[src/rtl/watermark_fifo_pkg.sv]
// Shared constants and helpers for the watermark FIFO (UART TX/RX buffer).
package watermark_fifo_pkg;

    localparam int WM_MODE_RX = 0;
    localparam int WM_MODE_TX = 1;

    // Pointer width for a power-of-two depth; pointers wrap naturally at this width.
    function automatic int fifo_ptr_w(input int depth);
        return (depth > 1) ? $clog2(depth) : 1;
    endfunction

endpackage

[src/rtl/watermark_fifo_counter.sv]
// Synchronous up/down counter with parallel load, used for FIFO pointers and occupancy.
module watermark_fifo_counter #(
    parameter int W = 4
) (
    input  logic         clock,
    input  logic         reset,
    input  logic         load,
    input  logic [W-1:0] load_value,
    input  logic         inc,
    input  logic         dec,
    output logic [W-1:0] value
);

    logic [W-1:0] value_q;
    logic [W-1:0] value_d;

    always_comb begin
        value_d = value_q;
        if (load) begin
            value_d = load_value;
        end else if (inc && !dec) begin
            value_d = value_q + W'(1);
        end else if (dec && !inc) begin
            value_d = value_q - W'(1);
        end
    end

    always_ff @(posedge clock) begin
        if (reset) begin
            value_q <= '0;
        end else begin
            value_q <= value_d;
        end
    end

    assign value = value_q;

endmodule

[src/rtl/watermark_fifo.sv]
// Synchronous FWFT FIFO with full occupancy count and programmable watermark flag.
// Optional sticky overflow/underflow flags are enabled by defining WATERMARK_FIFO_ERR_EN.
module watermark_fifo
    import watermark_fifo_pkg::*;
#(
    parameter int DATA_SIZE = 8,
    parameter int DEPTH     = 8,
    parameter int WM_MODE   = 0
) (
    input  logic                     clock,
    input  logic                     reset,
    input  logic                     flush,
    input  logic                     wr_en,
    input  logic [DATA_SIZE-1:0]     wr_data,
    input  logic                     rd_en,
    output logic [DATA_SIZE-1:0]     rd_data,
    input  logic [$clog2(DEPTH):0]   watermark_level,
    output logic [$clog2(DEPTH):0]   count,
    output logic                     empty,
    output logic                     full,
    output logic                     watermark
`ifdef WATERMARK_FIFO_ERR_EN
    ,
    input  logic                     err_clear,
    output logic                     overflow,
    output logic                     underflow
`endif
);

    localparam int PTR_W = fifo_ptr_w(DEPTH);
    localparam int CNT_W = $clog2(DEPTH) + 1;

    logic [PTR_W-1:0]     rd_ptr;
    logic [PTR_W-1:0]     wr_ptr;
    logic [CNT_W-1:0]     count_q;
    logic                 rd_acc;
    logic                 wr_acc;
    logic                 rd_step;
    logic                 wr_step;
    logic [DATA_SIZE-1:0] mem [DEPTH];

    assign empty = (count_q == '0);
    assign full  = (count_q == CNT_W'(DEPTH));

    // A push while full is only taken when a pop frees the head slot in the same cycle.
    assign rd_acc = rd_en & ~empty;
    assign wr_acc = wr_en & (~full | rd_acc);

    // Flush overrides any access, so nothing advances or is written on a flush cycle.
    assign rd_step = rd_acc & ~flush;
    assign wr_step = wr_acc & ~flush;

    watermark_fifo_counter #(.W(PTR_W)) u_rd_ptr (
        .clock      (clock),
        .reset      (reset),
        .load       (flush),
        .load_value ('0),
        .inc        (rd_step),
        .dec        (1'b0),
        .value      (rd_ptr)
    );

    watermark_fifo_counter #(.W(PTR_W)) u_wr_ptr (
        .clock      (clock),
        .reset      (reset),
        .load       (flush),
        .load_value ('0),
        .inc        (wr_step),
        .dec        (1'b0),
        .value      (wr_ptr)
    );

    watermark_fifo_counter #(.W(CNT_W)) u_count (
        .clock      (clock),
        .reset      (reset),
        .load       (flush),
        .load_value ('0),
        .inc        (wr_step),
        .dec        (rd_step),
        .value      (count_q)
    );

    always_ff @(posedge clock) begin
        if (wr_step) begin
            mem[wr_ptr] <= wr_data;
        end
    end

    assign rd_data = mem[rd_ptr];
    assign count   = count_q;

    generate
        if (WM_MODE == WM_MODE_TX) begin : g_wm_tx
            assign watermark = (count_q < watermark_level);
        end else begin : g_wm_rx
            assign watermark = (count_q > watermark_level);
        end
    endgenerate

`ifdef WATERMARK_FIFO_ERR_EN
    logic overflow_q;
    logic overflow_d;
    logic underflow_q;
    logic underflow_d;

    // A new error in the same cycle as err_clear wins; flush clears unconditionally.
    always_comb begin
        overflow_d  = overflow_q;
        underflow_d = underflow_q;
        if (flush) begin
            overflow_d  = 1'b0;
            underflow_d = 1'b0;
        end else begin
            if (err_clear) begin
                overflow_d  = 1'b0;
                underflow_d = 1'b0;
            end
            if (wr_en && !wr_acc) begin
                overflow_d = 1'b1;
            end
            if (rd_en && !rd_acc) begin
                underflow_d = 1'b1;
            end
        end
    end

    always_ff @(posedge clock) begin
        if (reset) begin
            overflow_q  <= 1'b0;
            underflow_q <= 1'b0;
        end else begin
            overflow_q  <= overflow_d;
            underflow_q <= underflow_d;
        end
    end

    assign overflow  = overflow_q;
    assign underflow = underflow_q;
`endif

endmodule

[config.mk]
export PLATFORM = asap7
export DESIGN_NAME = watermark_fifo
export DESIGN_NICKNAME = d
export VERILOG_FILES = /design/src/rtl/watermark_fifo_pkg.sv /design/src/rtl/watermark_fifo_counter.sv /design/src/rtl/watermark_fifo.sv
export SDC_FILE = /design/constraint.sdc
export NUM_CORES = 1
export LEC_CHECK = 0
export BUFFER_PORTS_ARGS = -buffer_cell BUFx4_ASAP7_75t_R
export CORE_MARGIN = 0.75
export CORE_UTILIZATION = 53
export CORNER = TC
export DETAILED_ROUTE_END_ITERATION = 8
export GPL_TIMING_DRIVEN = 0
export PLACE_DENSITY = 0.71
export SYNTH_ARGS = -nofsm -noshare
export SYNTH_HDL_FRONTEND = slang
export SYNTH_SLANG_ARGS = --single-unit
[constraint.sdc]
# times in ps, capacitances in fF
create_clock -name clock -period 720 [get_ports clock]
set_input_delay 144 -clock clock [delete_from_list [all_inputs] [get_ports clock]]
set_output_delay 144 -clock clock [all_outputs]
set_load 1 [all_outputs]
## Word-level counts from Yosys, hierarchy flattened

Memories as Yosys holds them, arrays and structs flattened. A register that Yosys moved wholly into a read port is not among the register bits.
Index checks and enable logic that the tools add are counted.

- $lt $le $gt $ge: 1
- Add/sub/neg operators: 4
- Reductions and logical operators: 7
- Eq/ne operators: 1
- Multiplexer cells: 6
- Bitwise operators: 8

Operators with widths:

| kind | number |
|---|---|
| $mux 4 | 2 |
| $add 3x1->3 const B | 2 |
| $mux 3 | 2 |
| $add 4x1->4 const B | 1 |
| $and 1x1->1 | 4 |
| $eq 4x4->1 const B | 1 |
| $gt 4x4->1 | 1 |
| $logic_not 4->1 | 1 |
| $sub 4x1->4 const B | 1 |
| $not 1->1 | 3 |
| $logic_and 1x1->1 | 2 |
| $logic_not 1->1 | 2 |
| $mux 1 | 2 |
| $reduce_bool 2->1 | 1 |
| $reduce_or 2->1 | 1 |
| $or 1x1->1 | 1 |

- RAM bits: 64
- Flip-flop bits (word level): 10
- Memories kept: 1
- Output and inout bits: 15
- Word-level logic and storage cells: 31
- Input port bits: 17

Memories:

| memory | depth | bits a word | rd ports | clocked after Yosys merged registers in | wr ports | RTL line | source |
|---|---|---|---|---|---|---|---|
| mem | 8 | 8 | 1 | 1 | 1 | watermark_fifo.sv:40 | `logic [DATA_SIZE-1:0] mem [DEPTH];` |

## Logic depth before layout (Yosys ltp)

Gate-level depths: netlist of the first run.

- Depth after elaboration: 10
- Gate-level depth with buffers: 10
- Depth with buffers taken out: 8

## Cells and area by module

Synthesis of the first run repeated with hierarchy kept, for this count alone.

- Cell total of the unflattened synthesis: 511
- Area total of the unflattened synthesis: 59.034 sq um

Modules (own cells, without submodules):

| module | cells each | area an instance (sq um) | times used | seq. area each (sq um) |
|---|---|---|---|---|
| watermark_fifo | 408 | 47.020 | 1 | 18.662 |
| watermark_fifo_counter (u_rd_ptr ...) | 30 | 3.543 | 2 | 0.875 |
| watermark_fifo_counter (u_count) | 43 | 4.928 | 1 | 1.166 |

## Worst setup path before layout of the first run

No wires, ideal clock.

- Path type: input-to-reg
- Start: input flush
- End: register u_count.value_q[2] (netlist: u_count.value[2])
- Arrival: 372.1 ps
- Required time: 700.2 ps
- Slack: 328.1 ps
- Path buffers: 1
- Library setup time: 19.8 ps
- Cell stages on the path: 9
- Cell sequence: BUFx2 > INVx1 > NAND2x1 > OR2x2 > FAx1 > INVx1 > OR5x1 > AND5x1 > AO31x2

- Longest elaborated chain between the ends: 5
- Elaborated cells between the ends (all ways): 10
- Classes of those cells: mux: 1; bitwise: 3; reduce/logical: 6

RTL lines:

| element | RTL line | source |
|---|---|---|
| start, declared | watermark_fifo.sv:12 | `input logic flush,` |
| $not 1->1 | watermark_fifo.sv:50, watermark_fifo.sv:51 |  |
| $and 1x1->1, on equally long branches | watermark_fifo.sv:50, watermark_fifo.sv:51 |  |
| $logic_not 1->1 | n/a |  |
| $logic_and 1x1->1, on equally long branches | watermark_fifo_counter.sv:21, watermark_fifo_counter.sv:23 |  |
| $mux 4 or $reduce_bool 2->1 (tied branches) | n/a |  |
| end signal, assigned | watermark_fifo_counter.sv:32 | `value_q <= value_d;` |
| end, declared | watermark_fifo_counter.sv:14 | `logic [W-1:0] value_q;` |

Several ways; a longest one is shown, not always the timed one.
A chain may end at the register's enable or synchronous reset.

==> results.cfg, run 1 <==
[run_status]
status = complete, no violations

[timing]
setup_viol = 0
min_period_ps = 482
drv_slew = 0
final_hold_viol_count = 0
worst_pin_slew_ps = 63.5
rsz0062_at_grt = no
fmax_mhz = 2070
fin_setup_tns_ps = 0
skew_ps = 5.95
relSlewSlack_pct = 80.2
fin_crit_sh_pct = 67.0

[power_and_ir_drop]
seqPwrFrac_pct = 54.7
comb_power_share_pct = 18.9
finalPower_w = 0.000271
swShare_pct = 26.4
p_int_w = 0.000199
leakage_nw = 58.7
p_clk_share_pct = 26.4
vdd_ir_drop_max_uv = 1960
p_sw_w = 0.0000715
p_per_area_nw_per_um2 = 4270

[cts]
clkLatencyLatePin_ps = 66
hold_buffers = 0
cts.sinks = 77
cts_tree = built
cts-buffers-inserted = 9
clk_pin_slew_ps = 34
cts_setup_buffers = 0
clk_path_buf_depth = 2
cts_resized = 0
cts-htree-levels = 3
cts_root_buffer = BUFx2

[critical_path]
crit_required_ps = 576
critPathLaunchType = flop
cp-end-kind = primary output
r2r-start = u_count.value[1]
arrival_ps = 338
rrSetupSlack_ps = 369
cp_max_fo = 10
worstSetupPathType = flop to primary output
reg2reg_depth = 9
rr_endpoint = u_count.value[2]

[floorplanning]
rows = 38
coreArea_sq_um = 106
fp.dieW_um = 11.9
num_io_pins = 32
initial_core_util_pct = 53.7
die_y_um = 11.9
die_area_sq_um = 141

[grt]
grt_pass1_wl_um = 1880
grt_util_all_layers_pct = 10.9
grt_max_degree = 12
grt_pass1_vias = 3805
grt-ovfl-total = 0

[final_layout]
multiInputGateArea_sq_um = 29.4
nNetsFinal = 515
syn_to_final_growth_pct = 11.7
nFillCells = 593
ff_latch_area_sq_um = 22.5
fin_cells = 576
diodes = 0
drive_above_1_share_pct = 35.4

[yosys]
ys_seq_area_share_pct = 39.5
synth_area_sq_um = 56.9
synth_warnings = 1
yosysTopAreaCellShare_pct = 39.5
synth_top_area_cell = DFFHQNx1
syn_area_per_cell_sq_um = 0.125
synthArstFlopShare_pct = 0
syn_nets = 474
synthFlopType = DFFHQNx1
synth_cells = 456
synth_area_leaders = DFFHQNx1 (39%), OA211x2 (7.2%), OR3x1 (6.9%), NAND2x1 (5.7%), AOI21x1 (5.3%)
synthTopCellsByCount = DFFHQNx1 (77), INVx1 (56), OR3x1 (45), NAND2x1 (37), OA211x2 (35)
synth.ff_latch_count = 77
synthMostInstantiatedCell = DFFHQNx1
synth_cell_types = 33

[routing]
dr.pass1.iters = 4
vias = 4196
totalWireLength_um = 1200
antenna_left = 0
drt_iter0_markers = 109
m3RoutedLength_um = 570
avgRoutedWirePerCell_um = 2.09
dr_wl_m4_um = 125
vias_per_cell = 7.28
wl_m2_um = 477
drc_errors = 0

[hold_path]
min_from = mem[2][4]
hold_class = flop to flop
min_path_cells = 2
worstHoldEndpoint = mem[2][4]

[place]
place_hpwl_um = 873
gp_congestion = 0.585
portBuffers = 30
placed_cells = 562

[run]
max_cap_viol_count = 0
==> power by group through the flow <==
stage	logic [W]	clock network, W	registers [W]
final	0.0000511	0.0000716	0.000148
after global routing	0.0000535	0.0000763	0.000149
after CTS	0.0000511	0.0000721	0.000148
after detailed placement	0.0000509	0	0.000154
after global placement	0.0000503	0	0.000154
after floorplan	0.0000384	0	0.000152
==> how the worst max path moves through the flow <==
stage                from               end  slack, ps  cells past startpoint
floorplan           flush  u_count.value[2]        328                      9
global placement    flush  u_count.value[2]        282                     10
detailed placement  flush  u_count.value[2]        280                     10
CTS                  flop        rd_data[7]        238                      6
global route         flop        rd_data[0]        222                      6
finish               flop        rd_data[0]        238                      6
==> flip-flops by register name, indices dropped and copies added, names as in the netlist, named ones only <==
register / count
mem: 64
u_count.value: 4
u_rd_ptr.value: 3
u_wr_ptr.value: 3
==> placed cells by master, fill, tap and decap left out <==
cell      netlist  final
AO21x2         10     10
BUFx10          0      2
MAJx2           3      3
FAx1            1      1
AO21x1         33     33
AND2x2         20     20
XNOR2x2         1      1
BUFx2          24     34
OA21x2         25     25
INVx1          56     56
BUFx3           3      3
DFFHQNx1       77     77
BUFx4           0     30
OR3x1          45     45
NOR2x1          7      7
NAND2x1        37     37
AO31x2          1      1
AND4x1          1      1
NAND3x1         1      1
OR4x1           3      3
AND5x1          1      1
NOR3x1          1      1
XOR2x2          1      1
AOI21x1        26     26
OA211x2        35     35
AND3x4          1      1
OR2x2           2      2
BUFx4f          1      3
AOI211x1        2      2
OAI21x1         2      2
AND3x1         24     24
BUFx6f          3      3
OR5x1           6      6
AO211x2         1      1
NAND2x2         2      2
==> layer usage <==
layer / track usage (%) / part of all wire, %
M6: 0 / 0.17
M4: 3.08 / 10
M5: 3.32 / 2.1
M3: 20.9 / 47
M2: 26.3 / 40
M7: 0 / 0
==> through the flow <==
step | area, sq um | setup WS, ps | util (%) | hold WS (ps)
finish | 63.5 | 238 | 60.0 | 64.8
global route | 63.5 | 222 | 60.0 | 65.5
CTS | 63.5 | 238 | 60.0 | 64.2
detailed placement | 62.1 | 280 | 58.7 | 64.9
global placement | 62.1 | 282 | 58.7 | 65.0
floorplan | 56.9 | 328 | - | 63.6
==> area by class of cell <==
| type | instances | area share, % |
|---|---|---|
| Multi-Input combinational cell | 292 | 46.3 |
| Sequential cell | 77 | 35.4 |
| Timing Repair Buffer | 30 | 4.82 |
| Buffer | 31 | 4.04 |
| Inverter | 56 | 3.86 |
| Tap cell | 76 | 3.49 |
| Clock buffer | 14 | 2.16 |
==> cell families (layout without fill, tap and decap cells) <==
| family | count (synthesis) | after routing | share of synthesized area (%) |
|---|---|---|---|
| AOI/OAI and AO/OA | 135 | 135 | 25.7 |
| xor gates and xnor gates | 2 | 2 | 0.564 |
| adders and majority gates | 4 | 4 | 1.05 |
| buffers and inverters | 87 | 131 | 8.82 |
| DFF | 77 | 77 | 39.5 |
| and+or+nand+nor | 151 | 151 | 24.4 |
==> critical path, cell delays in order (launching register included) <==
cell and delay [ps]:
DFFHQNx1 77, INVx1 34, BUFx2 39, OA211x2 40, OR3x1 33, AND2x2 23, BUFx4 25
(Power assumes the default switching activity.)
==> run 2, diff against run 1 <==
- PLACE_DENSITY: 0.71 -> 0.74
- clock period: 720 -> 390 ps (I/O delays scaled with it)
==> run 2 against run 1 <==
Against the previous run:
- clock power increased by 79%
- routed wire length decreased by 2.8%
- register-to-register slack got worse by 330 ps
- cell area increased by 1.8%
- critical path type unchanged
- critical endpoint is now rd_data[7]
==> results.cfg, run 2 (synthesis gave the netlist of run 1 again) <==
[routing]
antenna_left = 0
avgRoutedWirePerCell_um = 2.00
vias = 4157
highest_layer = M5
m3RoutedLength_um = 579
vias_per_cell = 7.13
drt_iter0_markers = 105
drc_errors = 0
totalWireLength_um = 1170
dr_wl_m4_um = 101
wl_m2_um = 466
dr.pass1.iters = 3

[critical_path]
path_delay_family = buffers and inverters
critPathLaunchType = flop
arrival_ps = 304
critPathSlowestCell = DFFHQNx1
worstSetupPathType = flop to primary output
cp_max_fo = 10
rrSetupSlack_ps = 34
crit_required_ps = 312
crit_chain = BUFx6f, BUFx12f, NAND2x1, OA211x2, OR3x1, AND2x2, BUFx4
max_stage_delay_ps = 60
cp-end-kind = primary output
path_buf_inv = 3

[timing]
drv_slew = 0
worst_pin_slew_ps = 64.3
final_hold_viol_count = 0
setup_viol = 0
rsz0062_at_grt = yes
skew_ps = 6.21
fmax_mhz = 2620
relSlewSlack_pct = 79.9
whs_ps = 42.1
min_period_ps = 382
fin_crit_sh_pct = 98.0

[floorplanning]
die_y_um = 11.9
initial_core_util_pct = 53.7
num_io_pins = 32
rows = 38
fp.dieW_um = 11.9
coreArea_sq_um = 106
die_area_sq_um = 141

[grt]
grt_pass1_wl_um = 1850
grt_util_all_layers_pct = 10.5
grt_pass1_vias = 3783
grt-ovfl-total = 0
grt_max_degree = 13

[place]
portBuffers = 30
place_hpwl_um = 852
gp_congestion = 0.575
placed_cells = 562

[final_layout]
post-route-util_pct = 61.1
mostFrequentLayoutCells = DFFHQNx1 (77), INVx1 (55), OR3x1 (45)
nNetsFinal = 520
diodes = 0
drive_above_1_share_pct = 36.5
syn_to_final_growth_pct = 13.7
final_common_cell = DFFHQNx1
largest_register = mem
largest_register_ffs = 64
fin_cells = 583

[cts]
clkLatencyLatePin_ps = 65
cts-htree-levels = 3
cts.sinks = 77
cts_tree = built
clk_path_buf_depth = 2
cts-buffers-inserted = 9
cts_root_buffer = BUFx2
hold_buffers = 0
clk_pin_slew_ps = 37

[power_and_ir_drop]
vdd_ir_drop_max_uv = 3160
p_per_area_nw_per_um2 = 7640
leakage_nw = 62.4

[run_status]
status = complete, no violations

[run]
max_cap_viol_count = 0

[hold_path]
hold_class = primary input to flop
-- run 2: changes by cell type in the layout (fill, tap and decap cells not counted), moves of 2 or more --
cell,previous run,this run
INVx3,0,3
BUFx2,34,28
BUFx6f,3,5
BUFx12f,0,3
BUFx3,3,10
-- run 2: metrics by stage --
| step | TNS (ps) | power [W] | cell area [sq um] | setup slack, ps |
|---|---|---|---|---|
| final | 0 | 0.000494 | 64.7 | 7.69 |
| after global routing | -18.5 | 0.000506 | 64.7 | -4.08 |
| after CTS | 0 | 0.000494 | 63.9 | 1.36 |
| after detailed placement | 0 | 0.000377 | 62.1 | 13.0 |
| after global placement | 0 | 0.000375 | 62.1 | 19.5 |
| after floorplan | 0 | 0.000351 | 56.9 | 64.1 |
-- run 2: final cells by class --
| class | count | area, sq um |
|---|---|---|
| buffer | 31 | 3.31 |
| clock buffer | 13 | 1.12 |
| clock inverter | 3 | 0.219 |
| fill | 556 | 41.1 |
| inverter | 56 | 2.46 |
| multi-input combinational | 292 | 29.4 |
| sequential | 77 | 22.5 |
| tap | 76 | 2.22 |
| timing repair buffer | 35 | 3.50 |
-- run 2: timing repair --
action / CTS / global route
gates resized for setup: 12 / 9
pin swaps: 0 / 0
endpoints found under the setup margin: 8 / 8
setup buffers: 2 / 3
hold endpoints to repair: 0 / 0
-- run 2: power breakdown --
group / switching [W] / total, W / internal (W)
logic: 0.0000404 / 0.0000950 / 0.0000546
registers: 0.0000142 / 0.000272 / 0.000257
clock network: 0.0000810 / 0.000128 / 0.0000465
-- run 2: per-layer routing --
metal	vias to the layer above	global-route usage, %
M1	1652	-
M2	2232	25.0
M3	247	21.5
M4	26	2.24
M5	0	2.59
M6	0	0
M7	-	0
-- run 2: worst reg2reg max path: cells and delay by family, from the launching register on --
family                     cells  stage delay (ps)
AOI/OAI and AO/OA              2               39
DFF                            1               80
buffers and inverters          2               50
and+or+nand+nor                4              155
adders and majority gates      1               31
-- run 2: worst paths after layout --
check                   start                to  cells past startpoint
max                      flop        rd_data[7]                      7
min                     reset  u_count.value[1]                      3
max reg2reg  u_count.value[1]  u_count.value[2]                      9
min reg2reg         mem[2][0]         mem[2][0]                      2
==> run 3, diff against run 2 <==
- ABC_AREA: not set -> 1
- CTS_BUF_LIST: not set -> BUFx8_ASAP7_75t_R BUFx16f_ASAP7_75t_R
==> run 3 against run 2 <==
Against the previous run:
- utilization grew 1.4 points
- die area shrank 5.8%
- sequential power shrank 4%
- fmax grew 2.8%
- worst hold slack gained 15 ps
- highest routed layer unchanged
- clock power grew 48%
- clock skew shrank 3.3 ps
- critical endpoint is now rd_data[3]
- cell count shrank 11%
- largest power group unchanged
- cell area shrank 6.1%
- largest cell class unchanged
==> results.cfg, run 3 <==
[run_status]
status = complete, no violations

[critical_path]
crit_chain = INVx1, BUFx2, AO21x1, AO21x1, AO21x1, NAND2x1, BUFx4
critPathLaunchType = flop
cp_max_fo = 10
critPathSlowestCell = DFFHQNx1
arrival_ps = 294
cp-end-kind = primary output
crit_required_ps = 312
max_stage_delay_ps = 62
crit_top_cell = AO21x1
worstSetupPathType = flop to primary output

[cts]
cts-htree-levels = 3
hold_buffers = 0
clk_pin_slew_ps = 17
cts_root_buffer = BUFx8
clk_path_buf_depth = 2
cts-buffers-inserted = 9
cts.sinks = 77
cts_tree = built
clkLatencyLatePin_ps = 53

[routing]
wl_m2_um = 386
antenna_left = 0
vias_per_cell = 6.65
avgRoutedWirePerCell_um = 1.88
dr_wl_m4_um = 53
drt_iter0_markers = 74
vias = 3449
dr.pass1.iters = 2
drc_errors = 0
totalWireLength_um = 975
m3RoutedLength_um = 514

[timing]
final_hold_viol_count = 0
worst_pin_slew_ps = 101
rsz0062_at_grt = no
skew_ps = 2.88
fin_setup_tns_ps = 0
setup_viol = 0
drv_slew = 0
fin_crit_sh_pct = 95.4
fmax_mhz = 2690
worst_slack_ps = 18.0
min_period_ps = 372
relSlewSlack_pct = 68.4

[power_and_ir_drop]
p_per_area_nw_per_um2 = 8600
finalPower_w = 0.000522
leakage_nw = 62.1
vdd_ir_drop_max_uv = 3210

[hold_path]
hold_class = primary input to flop

[yosys]
synth_cells = 400
synthMostInstantiatedCell = AO21x1
ys_seq_area_share_pct = 42.3
synth_area_sq_um = 53.1
syn_nets = 418
synth_cell_types = 27
synth_warnings = 1
synth_area_leaders = DFFHQNx1 (42%), AO21x1 (14%), NAND2x1 (13%), OA21x2 (12%), NAND2x2 (2.7%)
synthArstFlopShare_pct = 0
synthTopCellsByCount = AO21x1 (83), NAND2x1 (81), DFFHQNx1 (77), OA21x2 (65), INVx1 (13)
synthFlopType = DFFHQNx1
synth_top_area_cell = DFFHQNx1
synth.ff_latch_count = 77
syn_area_per_cell_sq_um = 0.133
yosysTopAreaCellShare_pct = 42.3

[floorplanning]
die_y_um = 11.5
initial_core_util_pct = 54.7
num_io_pins = 32
rows = 36
die_area_sq_um = 132
coreArea_sq_um = 97.1
fp.dieW_um = 11.5

[grt]
grt-ovfl-total = 0
grt_util_all_layers_pct = 9.57
grt_max_degree = 14
grt_pass1_vias = 3457
grt_pass1_wl_um = 1610

[final_layout]
mostFrequentLayoutCells = AO21x1 (83), NAND2x1 (81), DFFHQNx1 (77)
largest_register_ffs = 64
largest_register = mem
syn_to_final_growth_pct = 14.3
diodes = 0
nFillCells = 548
nNetsFinal = 460
final_common_cell = AO21x1
drive_above_1_share_pct = 35.6

[place]
place_hpwl_um = 717
portBuffers = 31
gp_congestion = 0.561
pre_cts_slack_ps = 22.6

[run]
max_cap_viol_count = 0
[run 3: changes by cell type after synthesis, sizes merged, moves of 22 or more]
cell	change
NAND2	+52
AOI21	-22
OA21	+40
OA211	-35
INV	-41
AO21	+40
OR3	-43
[run 3: cell type report]
type                       instances  area (sq um)  share of cell area, %
tap                               72          2.10                   3.46
multi-input combinational        288          27.8                   45.9
timing repair buffer              32          3.25                   5.36
clock buffer                      10          1.90                   3.12
clock inverter                     6         0.423                  0.696
inverter                          15         0.773                   1.27
sequential                        77          22.5                   37.0
buffer                            19          1.97                   3.24
[run 3: cell families (layout without fill, tap and decap cells)]
group	Yosys count	in the layout	synth area share (%)
fa+ha+maj	2	2	0.632
compound gates	159	159	28.8
xor+xnor	1	1	0.302
simple gates	126	126	22.7
buf+inv	35	82	5.27
flops	77	77	42.3
[run 3: critical path: cells and delay by family (launching register included)]
kind / cells / cell delay [ps]
and+or+nand+nor: 1 / 14
buffers and inverters: 3 / 88
DFF: 1 / 62
AOI/OAI and AO/OA: 3 / 75
[run 3: path summary, 6_finish.rpt]
kind	to	cells past startpoint	slack (ps)	start
setup reg to reg	u_count.value[2]	11	57	u_count.value[3]
setup / recovery	rd_data[3]	7	18	flop
hold reg to reg	mem[7][4]	2	65	mem[7][4]
hold / removal	u_count.value[1]	4	57	reset
[run 3: routing by layer]
layer  vias to the layer above  track usage (%)  share of wire [%]
M2                        1900             21.2                 40
M6                           0                0                  0
M1                        1428                -                  -
M3                          97             20.2                 53
M7                           -                0                  0
M5                           0             2.39                2.1
M4                          24             2.72                5.4
[run 3: power breakdown]
| part | switching [W] | total [W] | internal [W] |
|---|---|---|---|
| clock | 0.0000885 | 0.000190 | 0.000101 |
| combinational | 0.0000295 | 0.0000708 | 0.0000413 |
| sequential | 0.00000880 | 0.000261 | 0.000252 |
[run 3: what timing repair did]
| action | in CTS | in global routing |
|---|---|---|
| endpoints found under the setup margin | 4 | 8 |
| resized for setup | 1 | 0 |
| gates cloned | 0 | 0 |
| setup buffers | 0 | 1 |
[run 3: per-stage QoR]
step	utilization (%)	cell area, sq um	hold slack [ps]	cells
2_1_floorplan	-	53.1	63.0	400
3_3_place_gp	60.1	58.4	64.6	503
3_5_place_dp	60.1	58.4	64.4	503
4_1_cts	62.5	60.7	56.4	519
5_1_grt	62.5	60.7	56.6	519
6_report	62.5	60.7	56.9	519
